$ cat src/rtl/riscv_pkg.sv
`default_nettype none
// ============================================================================
// Module  : riscv_pkg
// Purpose : Shared constants and types for the fetch/decode pipeline.
//           NOP_INSTR : canonical "addi x0,x0,0" used to fill flushed slots
//           PC_INC    : byte increment between sequential instructions
//           fetch_action_e : the single action the fetch stage takes per edge
// Rev     : 1.0  initial release
// ============================================================================
package riscv_pkg;

  localparam logic [31:0] NOP_INSTR = 32'h0000_0013;
  localparam int          PC_INC    = 4;

  typedef enum logic [1:0] {
    FA_REDIRECT = 2'd0,
    FA_STALL    = 2'd1,
    FA_ADVANCE  = 2'd2
  } fetch_action_e;

endpackage : riscv_pkg
`default_nettype wire

$ cat src/rtl/if_id_reg.sv
`default_nettype none
// ============================================================================
// Module  : if_id_reg
// Purpose : Generic pipeline register carrying {instr, pc, pc+4, valid}.
//           Flush loads a NOP bubble and clears valid; hold keeps contents.
//           Flush has priority over hold. Also reused between ID and EX.
// Ports   : clk, reset (async, active-low)
//           i_hold, i_flush        : control
//           i_instr/i_pc/i_pc_plus4: next slot contents (valid is set on load)
//           o_instr/o_pc/o_pc_plus4/o_valid : registered slot
// Rev     : 1.0  initial release
// ============================================================================
module if_id_reg
  import riscv_pkg::*;
#(
  parameter int PC_W  = 9,
  parameter int INS_W = 32
) (
  input  logic             clk,
  input  logic             reset,
  input  logic             i_hold,
  input  logic             i_flush,
  input  logic [INS_W-1:0] i_instr,
  input  logic [PC_W-1:0]  i_pc,
  input  logic [PC_W-1:0]  i_pc_plus4,
  output logic [INS_W-1:0] o_instr,
  output logic [PC_W-1:0]  o_pc,
  output logic [PC_W-1:0]  o_pc_plus4,
  output logic             o_valid
);

  localparam logic [INS_W-1:0] C_NOP = INS_W'(NOP_INSTR);

  logic [INS_W-1:0] r_instr;
  logic [PC_W-1:0]  r_pc;
  logic [PC_W-1:0]  r_pc_plus4;
  logic             r_valid;

  always_ff @(posedge clk or negedge reset) begin
    if (!reset) begin
      r_instr    <= C_NOP;
      r_pc       <= '0;
      r_pc_plus4 <= '0;
      r_valid    <= 1'b0;
    end else if (i_flush) begin
      r_instr    <= C_NOP;
      r_pc       <= '0;
      r_pc_plus4 <= '0;
      r_valid    <= 1'b0;
    end else if (!i_hold) begin
      r_instr    <= i_instr;
      r_pc       <= i_pc;
      r_pc_plus4 <= i_pc_plus4;
      r_valid    <= 1'b1;
    end
  end

  assign o_instr    = r_instr;
  assign o_pc       = r_pc;
  assign o_pc_plus4 = r_pc_plus4;
  assign o_valid    = r_valid;

endmodule : if_id_reg
`default_nettype wire

$ cat src/rtl/if_stage.sv
`default_nettype none
// ============================================================================
// Module  : if_stage
// Purpose : Instruction-fetch stage. Owns the PC, drives the instruction
//           memory address and captures the fetched instruction into IF/ID.
//           Per edge, exactly one action: redirect > stall > advance.
// Ports   : clk, reset (async, active-low)
//           stall_i, redirect_i, redirect_pc_i : pipeline control
//           imem_rdata_i / imem_addr_o         : combinational imem port
//           id_instr_o, id_pc_o, id_pc_plus4_o, id_valid_o : IF/ID slot
//           fetch_cnt_o, flush_cnt_o           : performance counters
// Config  : IF_PERF_CNT_EN - when defined, fetch/flush counters are built;
//           otherwise both counter ports are tied to zero.
// Rev     : 1.0  initial release
// ============================================================================
module if_stage
  import riscv_pkg::*;
#(
  parameter int              PC_W   = 9,
  parameter int              INS_W  = 32,
  parameter logic [PC_W-1:0] RST_PC = '0
) (
  input  logic             clk,
  input  logic             reset,
  input  logic             stall_i,
  input  logic             redirect_i,
  input  logic [PC_W-1:0]  redirect_pc_i,
  input  logic [INS_W-1:0] imem_rdata_i,
  output logic [PC_W-1:0]  imem_addr_o,
  output logic [INS_W-1:0] id_instr_o,
  output logic [PC_W-1:0]  id_pc_o,
  output logic [PC_W-1:0]  id_pc_plus4_o,
  output logic             id_valid_o,
  output logic [31:0]      fetch_cnt_o,
  output logic [31:0]      flush_cnt_o
);

  logic [PC_W-1:0] r_pc;
  logic [PC_W-1:0] w_pc_plus4;
  logic [PC_W-1:0] w_redirect_tgt;
  logic [PC_W-1:0] w_pc_next;
  fetch_action_e   w_action;

  // Target low bits are dropped: instructions are always word aligned.
  assign w_redirect_tgt = {redirect_pc_i[PC_W-1:2], 2'b00};
  // Sink for the ignored alignment bits.
  logic w_unused_tgt_lsb;
  assign w_unused_tgt_lsb = ^redirect_pc_i[1:0];

  // Wraps naturally modulo 2^PC_W.
  assign w_pc_plus4 = r_pc + PC_W'(PC_INC);

  always_comb begin
    w_action = FA_ADVANCE;
    if (redirect_i) begin
      w_action = FA_REDIRECT;
    end else if (stall_i) begin
      w_action = FA_STALL;
    end
  end

  always_comb begin
    w_pc_next = r_pc;
    case (w_action)
      FA_REDIRECT: w_pc_next = w_redirect_tgt;
      FA_STALL:    w_pc_next = r_pc;
      FA_ADVANCE:  w_pc_next = w_pc_plus4;
      default:     w_pc_next = r_pc;
    endcase
  end

  always_ff @(posedge clk or negedge reset) begin
    if (!reset) begin
      r_pc <= RST_PC;
    end else begin
      r_pc <= w_pc_next;
    end
  end

  assign imem_addr_o = r_pc;

  if_id_reg #(
    .PC_W  (PC_W),
    .INS_W (INS_W)
  ) u_if_id (
    .clk        (clk),
    .reset      (reset),
    .i_hold     (w_action == FA_STALL),
    .i_flush    (w_action == FA_REDIRECT),
    .i_instr    (imem_rdata_i),
    .i_pc       (r_pc),
    .i_pc_plus4 (w_pc_plus4),
    .o_instr    (id_instr_o),
    .o_pc       (id_pc_o),
    .o_pc_plus4 (id_pc_plus4_o),
    .o_valid    (id_valid_o)
  );

`ifdef IF_PERF_CNT_EN
  logic [31:0] r_fetch_cnt;
  logic [31:0] r_flush_cnt;

  always_ff @(posedge clk or negedge reset) begin
    if (!reset) begin
      r_fetch_cnt <= '0;
      r_flush_cnt <= '0;
    end else begin
      if (w_action == FA_ADVANCE)  r_fetch_cnt <= r_fetch_cnt + 32'd1;
      if (w_action == FA_REDIRECT) r_flush_cnt <= r_flush_cnt + 32'd1;
    end
  end

  assign fetch_cnt_o = r_fetch_cnt;
  assign flush_cnt_o = r_flush_cnt;
`else
  assign fetch_cnt_o = 32'd0;
  assign flush_cnt_o = 32'd0;
`endif

endmodule : if_stage
`default_nettype wire

$ cat config.mk
export PLATFORM = asap7
export DESIGN_NAME = if_stage
export DESIGN_NICKNAME = d
export VERILOG_FILES = /design/src/rtl/riscv_pkg.sv /design/src/rtl/if_id_reg.sv /design/src/rtl/if_stage.sv
export SDC_FILE = /design/constraint.sdc
export NUM_CORES = 1
export LEC_CHECK = 0
export BUFFER_PORTS_ARGS = -buffer_cell BUFx2_ASAP7_75t_R
export CORE_ASPECT_RATIO = 1.4
export CORE_MARGIN = 1.5
export CORE_UTILIZATION = 50
export CORNER = TC
export CTS_CLUSTER_DIAMETER = 15
export DETAILED_ROUTE_END_ITERATION = 8
export HOLD_SLACK_MARGIN = 8.0
export PLACE_DENSITY = 0.83
export SYNTH_ARGS = -nofsm -noshare
export SYNTH_HDL_FRONTEND = slang
export SYNTH_HIERARCHICAL = 1
export SYNTH_MINIMUM_KEEP_SIZE = 0
export SYNTH_SLANG_ARGS = --single-unit
$ cat constraint.sdc
# times in ps, capacitances in fF
create_clock -name clk -period 700 [get_ports clk]
set_clock_uncertainty 10 [all_clocks]
set_input_delay 70 -clock clk [delete_from_list [all_inputs] [get_ports clk]]
set_output_delay 70 -clock clk [all_outputs]
set_load 5 [all_outputs]
* Word level (Yosys, flattened, before mapping) *
Index checks and enable logic that the tools add are counted.

storage, ports and cells
  register bits after elaboration = 60
  output and inout port bits = 124
  word-level logic and storage cells = 22

operators by class
  add/subtract/negate cells = 1
  equality and inequality tests = 3
  mux-type cells = 11
  reductions and logical operators = 2

operators by type and width
  cell                 number
  $mux 32              2
  $mux 9               4
  $pmux 9 s2           1
  $add 9x3->9 const B  1
  $mux 2               2
  $eq 2x1->1 const B   1
  $eq 2x2->1 const B   1
  $logic_not 2->1      1
  $mux 1               2
  $ne 2x2->1 const B   1
  $reduce_bool 2->1    1

* Depth between registers and ports, before layout *
Gate-level depths: netlist of run 1.

  depth in word-level cells = 5
  depth in mapped cells = 8
  depth with buffers taken out = 5

* Hierarchy *
Netlist of run 1, hierarchy kept.

modules (own cells, without submodules)
  module     instances  cells an instance  area an instance (sq um)
  if_id_reg  1          272                38.389
  if_stage   1          125                12.816

* Worst setup path before layout of run 1 *
No wires, ideal clock.

  path type = input to register
  start point = in stall_i
  end point = reg u_if_id.r_pc[5] (netlist: u_if_id/o_pc[5])
  library setup time = 28.5 ps
  arrival = 216.1 ps
  data required time = 661.5 ps
  slack = 445.4 ps
  cell stages on the path = 8
  buffers on the path = 4
  cells stage by stage = BUFx2 > AND2x2 > BUFx6f > INVx3 > BUFx12f > BUFx12f > NAND2x1 > AOI21x1

between the ends
  longest elaborated chain between the ends = 4
  elaborated cells on any way between the ends = 6

ends and longest elaborated chain
  item                                                          RTL line                        RTL
  start: declaration                                            if_stage.sv:25                  input logic stall_i,
  $mux 2 (*)                                                    if_stage.sv:57                  end else if (stall_i) begin
  $mux 2 (*)                                                    if_stage.sv:55                  if (redirect_i) begin
  $eq 2x1->1 / $logic_not 2->1 (equally long branches)          if_stage.sv:88, if_stage.sv:89
  $ne 2x2->1 (no source line) / $mux 9 (equally long branches)  -
  end signal: assignment                                        if_id_reg.sv:52                 r_pc <= i_pc;
  end: declaration                                              if_id_reg.sv:35                 logic [PC_W-1:0] r_pc;

Mark *: on every way between the ends. The rest lies on a longest branch, timed or not.
A chain may end at the register's enable or synchronous reset.

* Worst setup path after layout of run 1 *
  start point = reg r_pc[2] (netlist: imem_addr_o[2])
  end point = out imem_addr_o[2]

RTL lines
  item                      RTL line        RTL
  start: declaration        if_stage.sv:38  logic [PC_W-1:0] r_pc;
  start signal: assignment  if_stage.sv:76  r_pc <= w_pc_next;
  end: declaration          if_stage.sv:29  output logic [PC_W-1:0] imem_addr_o,

No word-level cell between the ends.

==> reports/results.tsv, run 1 <==
metric	value	unit
Leakage	35.8	nW
RSZ-0062 raised after global routing	no	
cts hold-fix bufs	0	
total power	0.245	mW
Vias/cell	5.26	
Routed Antenna Nets	0	
Final Critical Period	314	ps
clk sinks	58	
ant diodes	0	
post-synthesis xor/xnor area fraction	2.85	%
footprint of the multi-input gates	19.0	um2
worst-path fanout max	10	
Clock Path Buffers	2	
Non-Filler Instances	639	
Setup TNS	0	ps
Reg clk slew, reported paths	19	ps
main combinational cell family by area after synthesis	simple AND/OR/NAND/NOR gates	
Initial Util	51.7	%
wire per inst	1.64	um
Hold WS	17.5	ps
final hold violations	0	
Iter 0 DRT Violations	104	
post-synthesis simple-gate area fraction	20.2	%
period utilization	44.9	%
setup bufs post-CTS	0	
worst path arrival time	234	ps
synth-to-layout area growth	19.6	%
worst hold path class	primary input to flip-flop	
adder-cell area share of the yosys netlist	0	%
status	completed	
Max Freq	3180	MHz
synthesized area	51.2	um2
largest net degree at the start of global routing	59	
Core ar.	99.1	um2
complex-gate fraction of the synthesized area	14.1	%
PD cells	3990	mW/mm2
Die Y	15.0	um
Vias	3359	
DRC	0	
GP Congestion	0.535	
post_cts resized	0	
io pins	169	
Die ar.	173	um2
Worst-Margin Slew	261	ps
fraction of layout cells with a size suffix above 1	26.0	%
global router's overall resource usage	7.42	%
max-slew violations	0	
Synth Warn #	33	
final wirelength	1050	um
nets	593	
row count	43	
MaxCap Viol Count	0	
data required time of the critical path	620	ps
fillers	568	
total gr overflow	0	
maximum VDD drop	1.56	mV
Cells after Synth	397	
Clock Latency Late Sink	60	ps
FF+latch area	22.0	um2
detailed placer's ending HPWL	794	um
FF+latch count, synth	58	
sequential area share after synthesis	42.9	%
H-tree depth	3	
CP Launch Type	flip-flop	
Worst Setup End Kind	primary output	
Syn Area/Cell	0.129	um2
Num CTS Buffers	9	
first-pass GRT wire length	1670	um
Root Driver	BUFx4	
TritonCTS clock tree	done	
Netlist cell types	27	
Setup Crit Path Kind	flip-flop to primary output	
chip width	11.6	um
Placed Instances	623	
number of iterations in the first detailed-routing pass	2	
Port-buffer cells	100	
Max-slew headroom	18.3	%
vias in the first global route	3298	
Setup violations, final	0	
utilization after layout	61.8	%
[cell usage after synthesis (all sizes together)]
cell type,instances,share of area [%]
OAI21,3,0.68
OA21,2,0.40
BUF,87,14
AO22,1,0.28
OR3,3,0.51
NOR2,1,0.17
INV,60,5.2
XOR2,2,0.63
NAND2,97,17
TIELO,1,0.085
AO31,1,0.46
AND2,6,1.0
DFFASRHQN,58,43
AO21,8,1.4
TIEHI,2,0.17
AND3,1,0.17
AOI21,48,11
OR4,1,0.20
OR2,6,1.0
XNOR2,7,2.2
OR5,2,0.48
[worst paths after layout]
kind	slack (ps)	startpoint	end	cells after the start
min in group asynchronous	52	reset	u_if_id/o_instr[20]	1
worst min register to register	49	u_if_id/o_valid	u_if_id/o_valid	1
worst max register to register	417	imem_addr_o[2]	u_if_id/o_pc_plus4[8]	5
worst max-delay path	386	imem_addr_o[2]	imem_addr_o[2]	2
worst min-delay path	17	redirect_pc_i[3]	imem_addr_o[3]	2
max in group asynchronous	527	reset	u_if_id/o_instr[1]	1
[critical path, cell delays in order, from the launching register on]
cell	delay, ps
DFFASRHQNx1	96
INVx1	39
BUFx2	37
[flip-flops by register name, summed over array words and instances, names as in the netlist]
name / flops
u_if_id/o_valid: 1
u_if_id/o_instr: 32
u_if_id/o_pc: 9
imem_addr_o: 7
u_if_id/o_pc_plus4: 9
[cell type report]
cell class	count	share of cell area, %
Sequential cell	58	35.9
Multi-Input combinational cell	189	31.1
Timing Repair Buffer	102	12.2
Tie cell	128	9.15
Inverter	60	4.33
Tap cell	86	4.10
Clock buffer	16	3.26
[kinds of logic (layout without fill, tap and decap cells)]
group           count (synthesis)  after routing
other cells                     3            128
xor+xnor                        9              9
flops                          58             58
simple gates                  117            117
compound gates                 63             63
buf+inv                       147            178
[metal layers]
metal	global-route usage [%]	routed length (um)
M3	13.8	484
M6	0	0
M7	0	0
M4	3.43	125
M2	15.5	363
M5	4.06	74
[placed cells by master (no fill, tap or decap), drive strengths merged, types with 2 or more instances in the layout]
| master | count |
|---|---|
| AND2 | 6 |
| AO21 | 8 |
| AOI21 | 48 |
| BUF | 118 |
| DFFASRHQN | 58 |
| INV | 60 |
| NAND2 | 97 |
| OA21 | 2 |
| OAI21 | 3 |
| OR2 | 6 |
| OR3 | 3 |
| OR5 | 2 |
| TIEHI | 58 |
| TIELO | 70 |
| XNOR2 | 7 |
| XOR2 | 2 |
[stage by stage]
| stage | cell area [um2] | setup slack (ps) |
|---|---|---|
| 2_1_floorplan | 56.7 | 445 |
| 3_3_place_gp | 59.2 | 347 |
| 3_5_place_dp | 59.2 | 342 |
| 4_1_cts | 61.2 | 385 |
| 5_1_grt | 61.2 | 378 |
| 6_report | 61.2 | 386 |
[power by group]
group | total, mW | internal, mW | switching, mW
registers | 0.0819 | 0.0776 | 0.00428
clock network | 0.0856 | 0.0518 | 0.0337
logic | 0.0771 | 0.0234 | 0.0536
Note: power is estimated with default switching activity, not from simulation.
==> inputs of run 2 (changes only) <==
- CORE_UTILIZATION: 50 -> 45
- PLACE_DENSITY: 0.83 -> 0.79
- clock period: 700 -> 270 ps (I/O delays scaled with it)
==> reports/results.tsv, run 2 (same netlist as run 1, synthesis figures left out) <==
metric	value	unit	change
total gr overflow	0		unchanged
DRC	0		unchanged
Final Critical Period	256	ps	
M3 WL post-DR	584	um	was 484 um
most common cell after layout, fill and taps aside	BUFx2		unchanged
Leakage	43.4	nW	was 35.8 nW
total power	0.660	mW	was 0.245 mW
Max Freq	3900	MHz	
Worst Setup End Kind	flip-flop		was primary output
chip width	12.0	um	was 11.6 um
Routed Antenna Nets	0		unchanged
data required time of the critical path	315	ps	was 620 ps
status	completed		unchanged
final wirelength	1180	um	was 1050 um
Vias/cell	5.24		was 5.26
number of iterations in the first detailed-routing pass	2		unchanged
Setup Crit Path Kind	flip-flop to flip-flop		was flip-flop to primary output
max FFs per register	32		unchanged
Iter 0 DRT Violations	56		was 104
Worst-Margin Slew	152	ps	was 261 ps
row count	46		was 43
worst setup path startpoint	imem_addr_o[2]		unchanged
Top Layer Used	M5		unchanged
hold_sp	imem_rdata_i[31]		was redirect_pc_i[3]
PD cells	9610	mW/mm2	was 3990 mW/mm2
Die Y	15.6	um	was 15.0 um
ant diodes	0		unchanged
clk sinks	58		unchanged
max-slew violations	0		unchanged
worst hold path class	primary input to flip-flop		unchanged
global router's overall resource usage	7.81	%	was 7.42%
nets	686		was 593
io pins	169		unchanged
Reg-to-Reg Start	imem_addr_o[2]		unchanged
FF-to-FF setup slack	14	ps	was 417 ps
Final Cell Area	68.6	um2	was 61.2 um2
master of the slowest instance on the critical path	DFFASRHQNx1		unchanged
first-pass GRT wire length	1920	um	was 1670 um
setup bufs post-CTS	0		unchanged
RSZ-0062 raised after global routing	no		unchanged
WP buf/inv	2		unchanged
Root Driver	BUFx4		unchanged
CP Cell Sequence	OR5x1 > BUFx3 > OR3x1 > AO31x2 > BUFx2		was INVx1 > BUFx2
detailed placer's ending HPWL	835	um	was 794 um
Clock Path Buffers	2		unchanged
Port-buffer cells	100		unchanged
final hold violations	0		unchanged
CP max stage delay	78	ps	was 96 ps
Core ar.	111	um2	was 99.1 um2
wl on M2	417	um	was 363 um
Max-slew headroom	52.5	%	was 18.3%
fraction of layout cells with a size suffix above 1	36.7	%	was 26.0%
Setup violations, final	0		unchanged
commonest non-fill, non-tap cells in the layout	187 x BUFx2, 97 x NAND2x1, 70 x TIELOx1		was 102 x BUFx2, 97 x NAND2x1, 70 x TIELOx1
Num CTS Buffers	9		unchanged
post_cts resized	0		unchanged
Die ar.	188	um2	was 173 um2
footprint of the multi-input gates	19.0	um2	unchanged
largest net degree at the start of global routing	59		unchanged
Vias	3870		was 3359
vias in the first global route	3849		was 3298
M4 routed WL	119	um	was 125 um
period utilization	95.0	%	
fillers	546		was 568
Reg clk slew, reported paths	20	ps	was 19 ps
CP delay by family, top	simple AND/OR/NAND/NOR gates		was flip-flops
CP Launch Type	flip-flop		unchanged
synth-to-layout area growth	34.1	%	was 19.6%
FF+latch area	22.0	um2	unchanged
H-tree depth	3		unchanged
Placed Area	60.4	um2	was 59.2 um2
wire per inst	1.60	um	was 1.64 um
cts hold-fix bufs	83		was 0
Initial Util	46.0	%	was 51.7%
worst path arrival time	301	ps	was 234 ps
Setup TNS	0	ps	unchanged
MaxCap Viol Count	0		unchanged
GP Congestion	0.524		was 0.535
Clock Latency Late Sink	61	ps	was 60 ps
maximum VDD drop	2.90	mV	was 1.56 mV
worst-path fanout max	6		was 10
TritonCTS clock tree	done		unchanged
run 2: cell count changes in the layout (fill, tap and decap cells not counted), sizes merged:
cell  previous run  this run
BUF            118       211
run 2: area by class of cell:
type	count	share of cell area [%]
Sequential cell	58	32.0
Tap cell	92	3.91
Timing Repair Buffer	195	21.4
Multi-Input combinational cell	189	27.7
Inverter	60	3.87
Clock buffer	16	2.91
Tie cell	128	8.16
run 2: final timing paths:
check,depth (start not counted),end
max in group asynchronous,5,imem_addr_o[7]
setup / recovery,5,imem_addr_o[8]
setup reg to reg,5,imem_addr_o[8]
hold reg to reg,1,u_if_id/o_valid
hold / removal,5,u_if_id/o_instr[31]
min in group asynchronous,5,u_if_id/o_instr[27]
run 2: layer usage:
layer	vias up	GRT usage [%]
M4	82	3.62
M3	290	16.0
M5	0	2.90
M6	0	0
M1	1479	-
M2	2019	15.7
M7	-	0
run 2: metrics by stage:
step           hold WS, ps  utilization (%)  cells  setup slack [ps]
2_1_floorplan        -9.67                -    522              18.8
3_3_place_gp          41.9             54.3    637              36.6
3_5_place_dp          41.9             54.3    637              34.9
4_1_cts               8.26             61.5    736              14.3
5_1_grt               8.71             61.7    738              8.14
6_report              8.90             61.7    738              13.6
run 2: power breakdown:
part	switching [mW]	internal [mW]	total (mW)
sequential	0.00917	0.201	0.210
clock	0.0873	0.134	0.222
combinational	0.149	0.0790	0.228
run 2: worst min-delay path, delay by kind of cell:
kind            cells  cell delay (ps)
compound gates      1                9
buf+inv             3               49
simple gates        1               10
==> inputs of run 3 (changes only) <==
- PLACE_DENSITY: 0.79 -> 0.78
==> reports/results.tsv, run 3 (same netlist as run 1, synthesis figures left out) <==
metric	value	unit	change
status	completed		unchanged
Iter 0 DRT Violations	60		was 56
nets	685		was 686
Setup Crit Path Kind	flip-flop to flip-flop		unchanged
period utilization	96.8	%	was 95.0%
H-tree depth	3		unchanged
ant diodes	0		unchanged
FF-to-FF End	imem_addr_o[8]		unchanged
RSZ-0062 raised after global routing	no		unchanged
max FFs per register	32		unchanged
total power	0.606	mW	was 0.660 mW
worst setup path startpoint	imem_addr_o[3]		was imem_addr_o[2]
largest net degree at the start of global routing	59		unchanged
Setup crit end	imem_addr_o[8]		unchanged
TritonCTS clock tree	done		unchanged
wire per inst	1.60	um	about the same
chip width	12.0	um	unchanged
MaxCap Viol Count	0		unchanged
post_cts resized	0		unchanged
Routed Antenna Nets	0		unchanged
Reg clk slew, reported paths	19	ps	was 20 ps
PD cells	8920	mW/mm2	was 9610 mW/mm2
fraction of layout cells with a size suffix above 1	36.4	%	was 36.7%
R2R depth	5		unchanged
final hold violations	0		unchanged
FF-to-FF setup slack	9	ps	was 14 ps
Vias/cell	5.17		was 5.24
io pins	169		unchanged
Worst-Margin Slew	133	ps	was 152 ps
row count	46		unchanged
worst path arrival time	307	ps	was 301 ps
max-slew violations	0		unchanged
global router's overall resource usage	7.82	%	was 7.81%
Port-buffer cells	100		unchanged
Worst Setup End Kind	flip-flop		unchanged
clk sinks	58		unchanged
GP Congestion	0.521		was 0.524
worst hold path class	primary input to flip-flop		unchanged
worst-path fanout max	6		unchanged
data required time of the critical path	316	ps	was 315 ps
Initial Util	46.0	%	unchanged
Setup TNS	0	ps	unchanged
total gr overflow	0		unchanged
Clock Path Buffers	2		unchanged
most common cell after layout, fill and taps aside	BUFx2		unchanged
Num CTS Buffers	9		unchanged
CP Launch Type	flip-flop		unchanged
Max Freq	3830	MHz	was 3900 MHz
first-pass GRT wire length	1910	um	was 1920 um
Die Y	15.6	um	unchanged
Core ar.	111	um2	unchanged
Clock Latency Late Sink	60	ps	was 61 ps
detailed placer's ending HPWL	834	um	was 835 um
utilization after layout	61.1	%	was 61.7%
final wirelength	1180	um	about the same
Placed Instances	638		was 637
Die ar.	188	um2	unchanged
DRC	0		unchanged
Setup violations, final	0		unchanged
Vias	3802		was 3870
setup bufs post-CTS	0		unchanged
synth-to-layout area growth	32.7	%	was 34.1%
vias in the first global route	3883		was 3849
maximum VDD drop	2.61	mV	was 2.90 mV
Leakage	42.4	nW	was 43.4 nW
Root Driver	BUFx4		unchanged
Non-Filler Instances	735		was 738
Max-slew headroom	58.5	%	was 52.5%
Reg-to-Reg Start	imem_addr_o[3]		was imem_addr_o[2]
commonest non-fill, non-tap cells in the layout	187 x BUFx2, 97 x NAND2x1, 70 x TIELOx1		unchanged
Final Critical Period	261	ps	was 256 ps
number of iterations in the first detailed-routing pass	2		unchanged
## run 3: metrics by stage
step | cell area (um2) | hold WS, ps | worst slack [ps]
2_1_floorplan | 56.7 | -9.67 | 18.8
3_3_place_gp | 60.5 | 41.2 | 33.3
3_5_place_dp | 60.5 | 41.4 | 31.7
4_1_cts | 68.0 | 8.64 | 11.0
5_1_grt | 68.0 | 8.06 | 3.75
6_report | 68.0 | 10.5 | 8.59
## run 3: layout make-up
type	count	area [um2]
repair buffers	194	14.7
tie cells	128	5.60
well taps	92	2.68
fillers	569	43.4
inverters	60	2.65
flip-flops and latches	58	22.0
multi-input cells	189	19.0
clock buffers	14	1.39
## run 3: power breakdown
part / switching (mW) / total [mW] / leakage [nW] / internal [mW]
registers: 0.00898 / 0.210 / 9.40 / 0.201
clock network: 0.0823 / 0.169 / 1.59 / 0.0863
logic: 0.148 / 0.228 / 31.4 / 0.0791
## run 3: how the worst min path moves through the flow
stage	start	end	slack (ps)	cells after the start
floorplan	reset	u_if_id/o_instr[0]	-10	0
global placement	redirect_pc_i[3]	imem_addr_o[3]	41	2
detailed placement	redirect_pc_i[3]	imem_addr_o[3]	41	2
CTS	redirect_i	imem_addr_o[5]	9	4
global route	redirect_i	imem_addr_o[5]	8	4
finish	redirect_i	imem_addr_o[2]	11	4
## run 3: worst max-delay path, stage by stage (launching register included)
cell         delay [ps]
DFFASRHQNx1          78
OR5x1                66
BUFx3                31
OR3x1                32
AO31x2               22
BUFx2                17
## run 3: routing by layer
| layer | GRT usage, % | wire, um | share of wire (%) |
|---|---|---|---|
| M2 | 15.5 | 422 | 36 |
| M3 | 16.4 | 585 | 50 |
| M4 | 3.16 | 101 | 8.6 |
| M5 | 2.98 | 68 | 5.8 |
| M6 | 0 | 0 | 0 |
| M7 | 0 | 0 | 0 |
## run 3: what timing repair did
item | in CTS | in global routing
endpoints found under the hold margin | 69 | 0
hold buffers | 83 | 0
endpoints found under the setup margin | 0 | 0
